## src/rtl/tiny16_pkg.sv

```systemverilog
// tiny16 control-path shared definitions: opcodes, control word bit map, FSM states.
package tiny16_pkg;

  // Opcodes, IR[15:12]; 9..D are undefined
  localparam logic [3:0] OP_NOP = 4'h0;
  localparam logic [3:0] OP_LDA = 4'h1;
  localparam logic [3:0] OP_ADD = 4'h2;
  localparam logic [3:0] OP_SUB = 4'h3;
  localparam logic [3:0] OP_STA = 4'h4;
  localparam logic [3:0] OP_LDI = 4'h5;
  localparam logic [3:0] OP_JMP = 4'h6;
  localparam logic [3:0] OP_JZ  = 4'h7;
  localparam logic [3:0] OP_JC  = 4'h8;
  localparam logic [3:0] OP_OUT = 4'hE;
  localparam logic [3:0] OP_HLT = 4'hF;

  // Control word bit indices
  localparam int PC_OUT  = 0;
  localparam int PC_INC  = 1;
  localparam int PC_LD   = 2;
  localparam int MAR_LD  = 3;
  localparam int MEM_RD  = 4;
  localparam int MEM_WR  = 5;
  localparam int IR_LD   = 6;
  localparam int A_LD    = 7;
  localparam int B_LD    = 8;
  localparam int A_OUT   = 9;
  localparam int ALU_OUT = 10;
  localparam int ALU_SUB = 11;
  localparam int FLAG_LD = 12;
  localparam int IMM_OUT = 13;
  localparam int OUT_LD  = 14;
  localparam int RSVD    = 15;

  // One-hot masks for building control words
  localparam logic [15:0] C_PC_OUT  = 16'h0001 << PC_OUT;
  localparam logic [15:0] C_PC_INC  = 16'h0001 << PC_INC;
  localparam logic [15:0] C_PC_LD   = 16'h0001 << PC_LD;
  localparam logic [15:0] C_MAR_LD  = 16'h0001 << MAR_LD;
  localparam logic [15:0] C_MEM_RD  = 16'h0001 << MEM_RD;
  localparam logic [15:0] C_MEM_WR  = 16'h0001 << MEM_WR;
  localparam logic [15:0] C_IR_LD   = 16'h0001 << IR_LD;
  localparam logic [15:0] C_A_LD    = 16'h0001 << A_LD;
  localparam logic [15:0] C_B_LD    = 16'h0001 << B_LD;
  localparam logic [15:0] C_A_OUT   = 16'h0001 << A_OUT;
  localparam logic [15:0] C_ALU_OUT = 16'h0001 << ALU_OUT;
  localparam logic [15:0] C_ALU_SUB = 16'h0001 << ALU_SUB;
  localparam logic [15:0] C_FLAG_LD = 16'h0001 << FLAG_LD;
  localparam logic [15:0] C_IMM_OUT = 16'h0001 << IMM_OUT;
  localparam logic [15:0] C_OUT_LD  = 16'h0001 << OUT_LD;

  typedef enum logic [1:0] {
    ST_SYNC    = 2'd0,
    ST_RUN     = 2'd1,
    ST_MEMWAIT = 2'd2,
    ST_HALT    = 2'd3
  } state_e;

endpackage

```

## src/rtl/step_decode.sv

```systemverilog
// Microcode ROM: (step, opcode, flags) -> control word plus end-of-instruction info.
module step_decode
  import tiny16_pkg::*;
#(
  parameter int CW_W   = 16,
  parameter int STEP_W = 3
) (
  input  logic [STEP_W-1:0] step,
  input  logic [3:0]        op,
  input  logic              z,
  input  logic              c,
  output logic [CW_W-1:0]   ctrl,
  output logic              last,
  output logic              is_hlt,
  output logic              is_illegal
);

  logic [15:0] w;

  // Table lookup; unlisted (step, op) pairs have no microcode: ctrl=0, end the instruction
  always_comb begin
    w          = '0;
    last       = 1'b0;
    is_hlt     = 1'b0;
    is_illegal = (op >= 4'h9) && (op <= 4'hD);
    case (int'(step))
      0: w = C_PC_OUT | C_MAR_LD;
      1: w = C_MEM_RD | C_IR_LD | C_PC_INC;
      2: begin
        case (op)
          OP_LDA, OP_ADD, OP_SUB, OP_STA: w = C_IMM_OUT | C_MAR_LD;
          OP_LDI: begin w = C_IMM_OUT | C_A_LD;  last = 1'b1; end
          OP_JMP: begin w = C_IMM_OUT | C_PC_LD; last = 1'b1; end
          OP_JZ:  begin w = z ? (C_IMM_OUT | C_PC_LD) : 16'h0000; last = 1'b1; end
          OP_JC:  begin w = c ? (C_IMM_OUT | C_PC_LD) : 16'h0000; last = 1'b1; end
          OP_OUT: begin w = C_A_OUT | C_OUT_LD;  last = 1'b1; end
          OP_HLT: is_hlt = 1'b1;
          default: last = 1'b1;  // NOP and undefined opcodes
        endcase
      end
      3: begin
        case (op)
          OP_LDA:         begin w = C_MEM_RD | C_A_LD;  last = 1'b1; end
          OP_ADD, OP_SUB: w = C_MEM_RD | C_B_LD;
          OP_STA:         begin w = C_A_OUT | C_MEM_WR; last = 1'b1; end
          default:        last = 1'b1;
        endcase
      end
      4: begin
        case (op)
          OP_ADD:  w = C_ALU_OUT | C_A_LD | C_FLAG_LD;
          OP_SUB:  w = C_ALU_OUT | C_A_LD | C_FLAG_LD | C_ALU_SUB;
          default: w = '0;
        endcase
        last = 1'b1;
      end
      default: last = 1'b1;
    endcase
  end

  assign ctrl = CW_W'(w);

endmodule

```

## src/rtl/step_control.sv

```systemverilog
// tiny16 control FSM: drives the datapath control word, stalls/clears the step
// counter and counts retired instructions.
module step_control
  import tiny16_pkg::*;
#(
  parameter int CW_W   = 16,
  parameter int CNT_W  = 16,
  parameter int STEP_W = 3
) (
  input  logic              clk,
  input  logic              rst,       // asynchronous, active low
  input  logic [STEP_W-1:0] step,
  input  logic [3:0]        ir_op,
  input  logic              flag_z,
  input  logic              flag_c,
  input  logic              mem_ack,
  input  logic              resume,
  output logic [CW_W-1:0]   ctrl,
  output logic              mem_req,
  output logic              step_clr,
  output logic              step_hold,
  output logic              halted,
  output logic              illegal,
  output logic [CNT_W-1:0]  retired
);

  state_e            state_q, state_d;
  logic [CW_W-1:0]   frz_ctrl_q;
  logic              frz_last_q;
  logic              frz_ld;
  logic [CNT_W-1:0]  retired_q;
  logic              illegal_q, illegal_d;
  logic              retire;

  logic [CW_W-1:0]   dec_ctrl;
  logic              dec_last, dec_hlt, dec_illegal, dec_mem;

  step_decode #(.CW_W(CW_W), .STEP_W(STEP_W)) u_dec (
    .step       (step),
    .op         (ir_op),
    .z          (flag_z),
    .c          (flag_c),
    .ctrl       (dec_ctrl),
    .last       (dec_last),
    .is_hlt     (dec_hlt),
    .is_illegal (dec_illegal)
  );

  assign dec_mem = dec_ctrl[MEM_RD] | dec_ctrl[MEM_WR];

  // Next state and outputs. A memory step that misses its ack parks in MEMWAIT
  // with its word frozen; the end-of-instruction clear is deferred until the ack.
  always_comb begin
    state_d   = state_q;
    ctrl      = '0;
    step_clr  = 1'b0;
    step_hold = 1'b0;
    halted    = 1'b0;
    frz_ld    = 1'b0;
    retire    = 1'b0;
    illegal_d = 1'b0;
    case (state_q)
      ST_SYNC: begin
        step_clr = 1'b1;
        state_d  = ST_RUN;
      end
      ST_RUN: begin
        ctrl = dec_ctrl;
        if (dec_mem && !mem_ack) begin
          step_hold = 1'b1;
          frz_ld    = 1'b1;
          state_d   = ST_MEMWAIT;
        end else if (dec_hlt) begin
          retire  = 1'b1;
          state_d = ST_HALT;
        end else if (dec_last) begin
          step_clr  = 1'b1;
          retire    = 1'b1;
          illegal_d = dec_illegal;
        end
      end
      ST_MEMWAIT: begin
        ctrl = frz_ctrl_q;
        if (mem_ack) begin
          step_clr = frz_last_q;
          retire   = frz_last_q;
          state_d  = ST_RUN;
        end else begin
          step_hold = 1'b1;
        end
      end
      ST_HALT: begin
        step_hold = 1'b1;
        halted    = 1'b1;
        if (resume) state_d = ST_SYNC;
      end
      default: state_d = ST_SYNC;
    endcase
  end

  assign mem_req = ctrl[MEM_RD] | ctrl[MEM_WR];
  assign illegal = illegal_q;
  assign retired = retired_q;

  // State register; reset forces SYNC so outputs drop without waiting for a clock
  always_ff @(posedge clk or negedge rst) begin
    if (!rst) state_q <= ST_SYNC;
    else      state_q <= state_d;
  end

  // Capture the word (and its last-step flag) that stalls on memory
  always_ff @(posedge clk or negedge rst) begin
    if (!rst) begin
      frz_ctrl_q <= '0;
      frz_last_q <= 1'b0;
    end else if (frz_ld) begin
      frz_ctrl_q <= dec_ctrl;
      frz_last_q <= dec_last;
    end
  end

  // Retired-instruction counter (wraps) and one-cycle illegal-opcode pulse
  always_ff @(posedge clk or negedge rst) begin
    if (!rst) begin
      retired_q <= '0;
      illegal_q <= 1'b0;
    end else begin
      if (retire) retired_q <= retired_q + CNT_W'(1);
      illegal_q <= illegal_d;
    end
  end

endmodule

```

## config.mk

```make
export PLATFORM = asap7
export DESIGN_NAME = step_control
export DESIGN_NICKNAME = d
export VERILOG_FILES = /design/src/rtl/tiny16_pkg.sv /design/src/rtl/step_decode.sv /design/src/rtl/step_control.sv
export SDC_FILE = /design/constraint.sdc
export NUM_CORES = 1
export LEC_CHECK = 0
export BUFFER_PORTS_ARGS = -buffer_cell BUFx4_ASAP7_75t_R
export CORE_MARGIN = 2
export CORE_UTILIZATION = 46
export CORNER = BC
export DETAILED_ROUTE_END_ITERATION = 8
export MAX_ROUTING_LAYER = M5
export PLACE_DENSITY = 0.71
export SYNTH_ARGS = -nofsm -noshare
export SYNTH_HDL_FRONTEND = slang
export SYNTH_SLANG_ARGS = --single-unit
export TNS_END_PERCENT = 1
```

## constraint.sdc

```tcl
# times in ps, capacitances in fF
create_clock -name clk -period 480 [get_ports clk]
set_clock_uncertainty 10 [all_clocks]
set_input_delay 96 -clock clk [delete_from_list [all_inputs] [get_ports clk]]
set_output_delay 96 -clock clk [all_outputs]
set_load 2 [all_outputs]
```

# Word-level counts from Yosys, hierarchy flattened
# Index checks and enable logic that the tools add are counted.
# Widths: inputs -> output; s select.
# op_classes
add_sub_neg	1
magnitude_cmp	2
eq_ne	20
mux	34
bitwise	2
reduce_logical	10
# ops
operator	count
$pmux 16 s6	1
$pmux 16 s5	1
$pmux 16 s2	1
$pmux 10 s3	1
$mux 14	2
$pmux 13 s2	1
$mux 1	18
$add 16x1->16 const B	1
$eq 4x3->1 const B	4
$eq 4x4->1 const B	3
$pmux 1 s3	3
$eq 4x2->1 const B	2
$mux 2	4
$pmux 2 s4	1
$eq 3x2->1 const B	2
$reduce_or 5->1	1
$eq 2x2->1 const B	2
$eq 4x1->1 const B	1
$ge 4x4->1 const B	1
$le 4x4->1 const B	1
$ne 2x2->1 const B	2
$reduce_or 2->1	2
$reduce_or 4->1	1
$eq 3x1->1 const B	1
other kinds (10)	12
# totals
reg_bits	36
input_bits	13
output_inout_bits	37
word_cells	74

# Depth between registers and ports, before layout
# logic_depth
depth_word	8
ltp_mapped	9
mapped_depth_nobuf	7

# By module
# From an unflattened synthesis, not the netlist that was laid out.
# hier_totals
cells_unflattened	243
area_unflattened_um2	33.140
# modules_own_cells
mod	instances	cells_per_inst	area_each_um2	seq_area_each_um2
step_control	1	190	27.819	13.647
step_decode	1	53	5.322	0.000

# Worst setup path after synthesis
# Ideal clock, no wire load.
# synth_timing
kind	input port to output port
from	input port ir_op[1]
to	output port ctrl[9]
t_arrival_ps	238.8
required_time_ps	374.0
slack_ps	135.2
path_stages	5
n_path_buf	1
cell_sequence	BUFx3 > OR4x1 > OR5x1 > OA211x2 > INVx1
# synth_between
elab_chain_cells	5
elab_cells_between_ends	15
cone_classes	9 x eq/ne; 4 x mux; 2 x reduce/logical
# synth_lines
element	line_no	rtl
start, declared	step_control.sv:13	input logic [3:0] ir_op,
$eq 4x1->1 (tied with other cells)	step_decode.sv:30, step_decode.sv:42	
$reduce_or 4->1 or $reduce_or 2->1 (tied branches)	step_decode.sv:30, step_decode.sv:42	
$pmux 16 s6 or $pmux 10 s3 (tied branches)	step_decode.sv:30, step_decode.sv:42	
$pmux 16 s5 *	step_decode.sv:26	case (int'(step))
$pmux 16 s2 *	step_control.sv:62	case (state_q)
end, declared	step_control.sv:18	output logic [CW_W-1:0] ctrl,
# Every way passes the cells marked *; elsewhere a longest branch is shown, timed or not.

# Final worst setup path
# layout_timing
from	register state_q[0]
to	output port ctrl[9]
# layout_between
elab_chain_cells	2
elab_cells_between_ends	3
cone_classes	2 x eq/ne; 1 x mux
# layout_lines
element	line_no	rtl
start, declared	step_control.sv:27	state_e state_q, state_d;
start signal, assigned	step_control.sv:108	else state_q <= state_d;
$eq 2x2->1 or $eq 2x1->1 (tied branches)	step_control.sv:62	
$pmux 16 s2 *	step_control.sv:62	
# Marks and branches as above.

==> impl_metrics.tcl <==
set metrics [dict create \
    outcome "finished clean" \
    setup.worst_path.class "flip-flop to output port" \
    tritoncts "done" \
    finalNetCount 299 \
    finish.utilization 0.597 \
    ff2ff_path_depth 6 \
    cp_max_fo 14 \
    crit-reg2reg-capture "retired[5]$_DFFE_PN0P_" \
    timing.max_slew.rel_slack 0.697 \
    initial_utilization 0.476 \
    final.period_utilization 0.813 \
    routabilityCongestion 0.592 \
    postSynthRegisterBits 33 \
    leakage_nw 20.0 \
    stdcell_area_sq_um 37.1 \
    critPathCaptureType "output port" \
    synth_seq_area_share 0.423 \
    yosysWarnings 1 \
    clk_path_buf_depth 2 \
    areaGrowthSynthToFinish_pct 25.3 \
    min-delay-start "frz_ctrl_q[9]$_DFFE_PN0P_" \
    globalRouteOverflowTotal 0 \
    number_of_buffers_added_by_the_clock_tree_synthesis_step 5 \
    period_needed_ps 390 \
    max_cap_violation_count 0 \
    critical_path.startpoint "state_q[0]$_DFFE_PN0P_" \
    clock_tree_root_buffer_cell "BUFx2" \
    fmax_ghz 2.56 \
    globalRouteTotalUtil 0.0658 \
    grt_setup_unrepaired "no" \
    vias 2133 \
    clock_sink_count 33 \
    ir_worst_vdd_uv 2000 \
    route.final.wire_length_microns 595 \
    post_synth_cell_types 33 \
    floorplan.die.height_microns 12.0 \
    routed_length_on_m3_microns 277 \
    cts_post_setup_buffers_inserted 0 \
    input_output_buffers 48 \
    syn_avg_cell_area_sq_um 0.140 \
    wl_m2_microns 199 \
    worstPathRequired_ps 374 \
    route.detailed.vias_per_inst 6.20 \
    finalMaxSlewViolations 0 \
    crit_path_start_kind "flip-flop" \
    critical_path.slowest_cell "DFFASRHQNx1" \
    maxUsedRoutingLayer "M5" \
    first_global_vias 2037 \
    grt_first_pass_wirelength_microns 973 \
    dieWidth_microns 12.0 \
    layout_setup_ws_ps 89.9 \
    clkTransAtPathRegs_ps 22 \
    detail_route.first_pass.iterations 3 \
    ant_nets 0 \
    layout-drive-gt1-share 0.343 \
    slowest_delay_ps 75 \
    wire_length_per_cell_microns 1.73 \
    insertion_delay_of_the_later_clocked_pin_in_the_worst_skew_pair_ps 37 \
    final-hold-violation-count 0 \
    worstPathCellList "INVx1 > NAND2x1 > OR5x1 > OA211x2 > INVx1 > BUFx4" \
    synth.cell_area_sq_um 29.6 \
    h-tree-depth 2 \
    detail_route.drc_violations 0 \
    hold_crit_class "flip-flop to flip-flop" \
    worst_hold_path.num_cells 1 \
    p_per_area_nw_per_um2 11000 \
    post_cts.resized_instances 0 \
    postCtsHoldBufs 0 \
    postPlaceCellArea_sq_um 36.4 \
    n_antenna_cell 0 \
    die_area_sq_um 144 \
    setup_viol_count_final 0 \
    route.m4.wl_microns 80 \
    first_iter_violations 48 \
    grt_max_degree 34 \
    layout_commonest_cell "BUFx4" \
    timing.rr.start "state_q[0]$_DFFE_PN0P_" \
    design.portCount 50 \
    place_hpwl_microns 471 \
    whs_endpoint "frz_ctrl_q[9]$_DFFE_PN0P_" \
    dp_slack_ps 106 \
    rows 29 \
    timing.reg2reg.setup_slack_ps 202 \
    cpMostUsedCell "INVx1" \
    commonest_cells_after_routing_fill_and_taps_aside "48 x BUFx4, 33 x DFFASRHQNx1, 33 x TIEHIx1" \
    tightest_slew_ps 96.9 \
    core_sq_um 62.2 \
    finish.cell_count_without_fillers 344 \
    netlist_instances 212 \
    arrival_ps 284 \
    totalNegativeSetupSlack_ps 0 \
    dp.cells 337 \
]
==> worst max-delay path by stage <==
stage,endpoint,slack (ps),depth (start not counted)
floorplan,ctrl[9],135,5
global route,ctrl[9],80,6
finish,ctrl[9],90,6
detailed placement,ctrl[9],106,7
CTS,ctrl[9],91,6
global placement,ctrl[9],107,7
==> flip-flops by register name (all words and copies together), names as in the netlist <==
name / cells
state_q: 2
illegal: 1
frz_ctrl_q: 13
retired: 16
frz_last_q: 1
==> synth_stat cells, drive strengths merged <==
cell,instances,area (sq um)
INV,34,1.52
OA21,5,0.510
AO221,1,0.146
AND3,6,0.525
AO31,1,0.233
NOR2,11,0.962
TIELO,1,0.0437
AND4,1,0.102
NAND2,6,0.525
XNOR2,13,2.20
AO32,4,0.467
TIEHI,1,0.0437
AOI21,5,0.583
AO21,9,0.787
OR4,15,1.62
OA211,2,0.233
OAI21,13,1.52
OR3,10,1.01
AND5,2,0.233
DFFASRHQN,33,12.5
BUF,13,1.17
OR2,6,0.525
OR5,3,0.350
OAI22,4,0.583
AND2,13,1.20
==> per-layer routing <==
metal / GRT usage / vias to the layer above
M6: - / 0
M1: - / 811
M5: 0.0233 / 0
M7: - / -
M4: 0.0275 / 35
M2: 0.104 / 1140
M3: 0.0936 / 147
==> through the flow <==
stage	hold WS (ps)	power, W
4_1_cts	29.1	0.000410
5_1_grt	29.8	0.000423
3_5_place_dp	29.0	0.000347
6_report	29.0	0.000407
2_1_floorplan	26.9	0.000295
3_3_place_gp	27.9	0.000345
==> power by group <==
group / leakage [nW] / switching, W / internal, W
Combinational: 15.8 / 0.0000865 / 0.0000949
Clock: 0.495 / 0.0000349 / 0.0000292
Sequential: 3.63 / 0.0000345 / 0.000127
==> critical path: cells and delay by family (launching register included) <==
kind	cells	cell delay, ps
and+or+nand+nor	2	77
buffers and inverters	3	55
AOI/OAI and AO/OA	1	36
DFF	1	75
==> kinds of logic (layout without fill, tap and decap cells) <==
logic type,Yosys count,in the layout,share of synthesized area
AOI/OAI and AO/OA,44,44,0.171
xor gates and xnor gates,13,13,0.0744
buffers and inverters,47,89,0.0907
DFF,33,33,0.423
other,2,34,0.00296
and+or+nand+nor,73,73,0.238
==> area by class of cell <==
| class | count | area [sq um] |
|---|---|---|
| sequential | 33 | 12.5 |
| clock buffer | 6 | 0.598 |
| fill | 354 | 25.1 |
| clock inverter | 1 | 0.0729 |
| tap | 58 | 1.69 |
| multi-input combinational | 130 | 14.3 |
| inverter | 34 | 1.52 |
| tie | 34 | 1.49 |
| timing repair buffer | 48 | 4.90 |
Note: power is estimated with default switching activity, not from simulation.
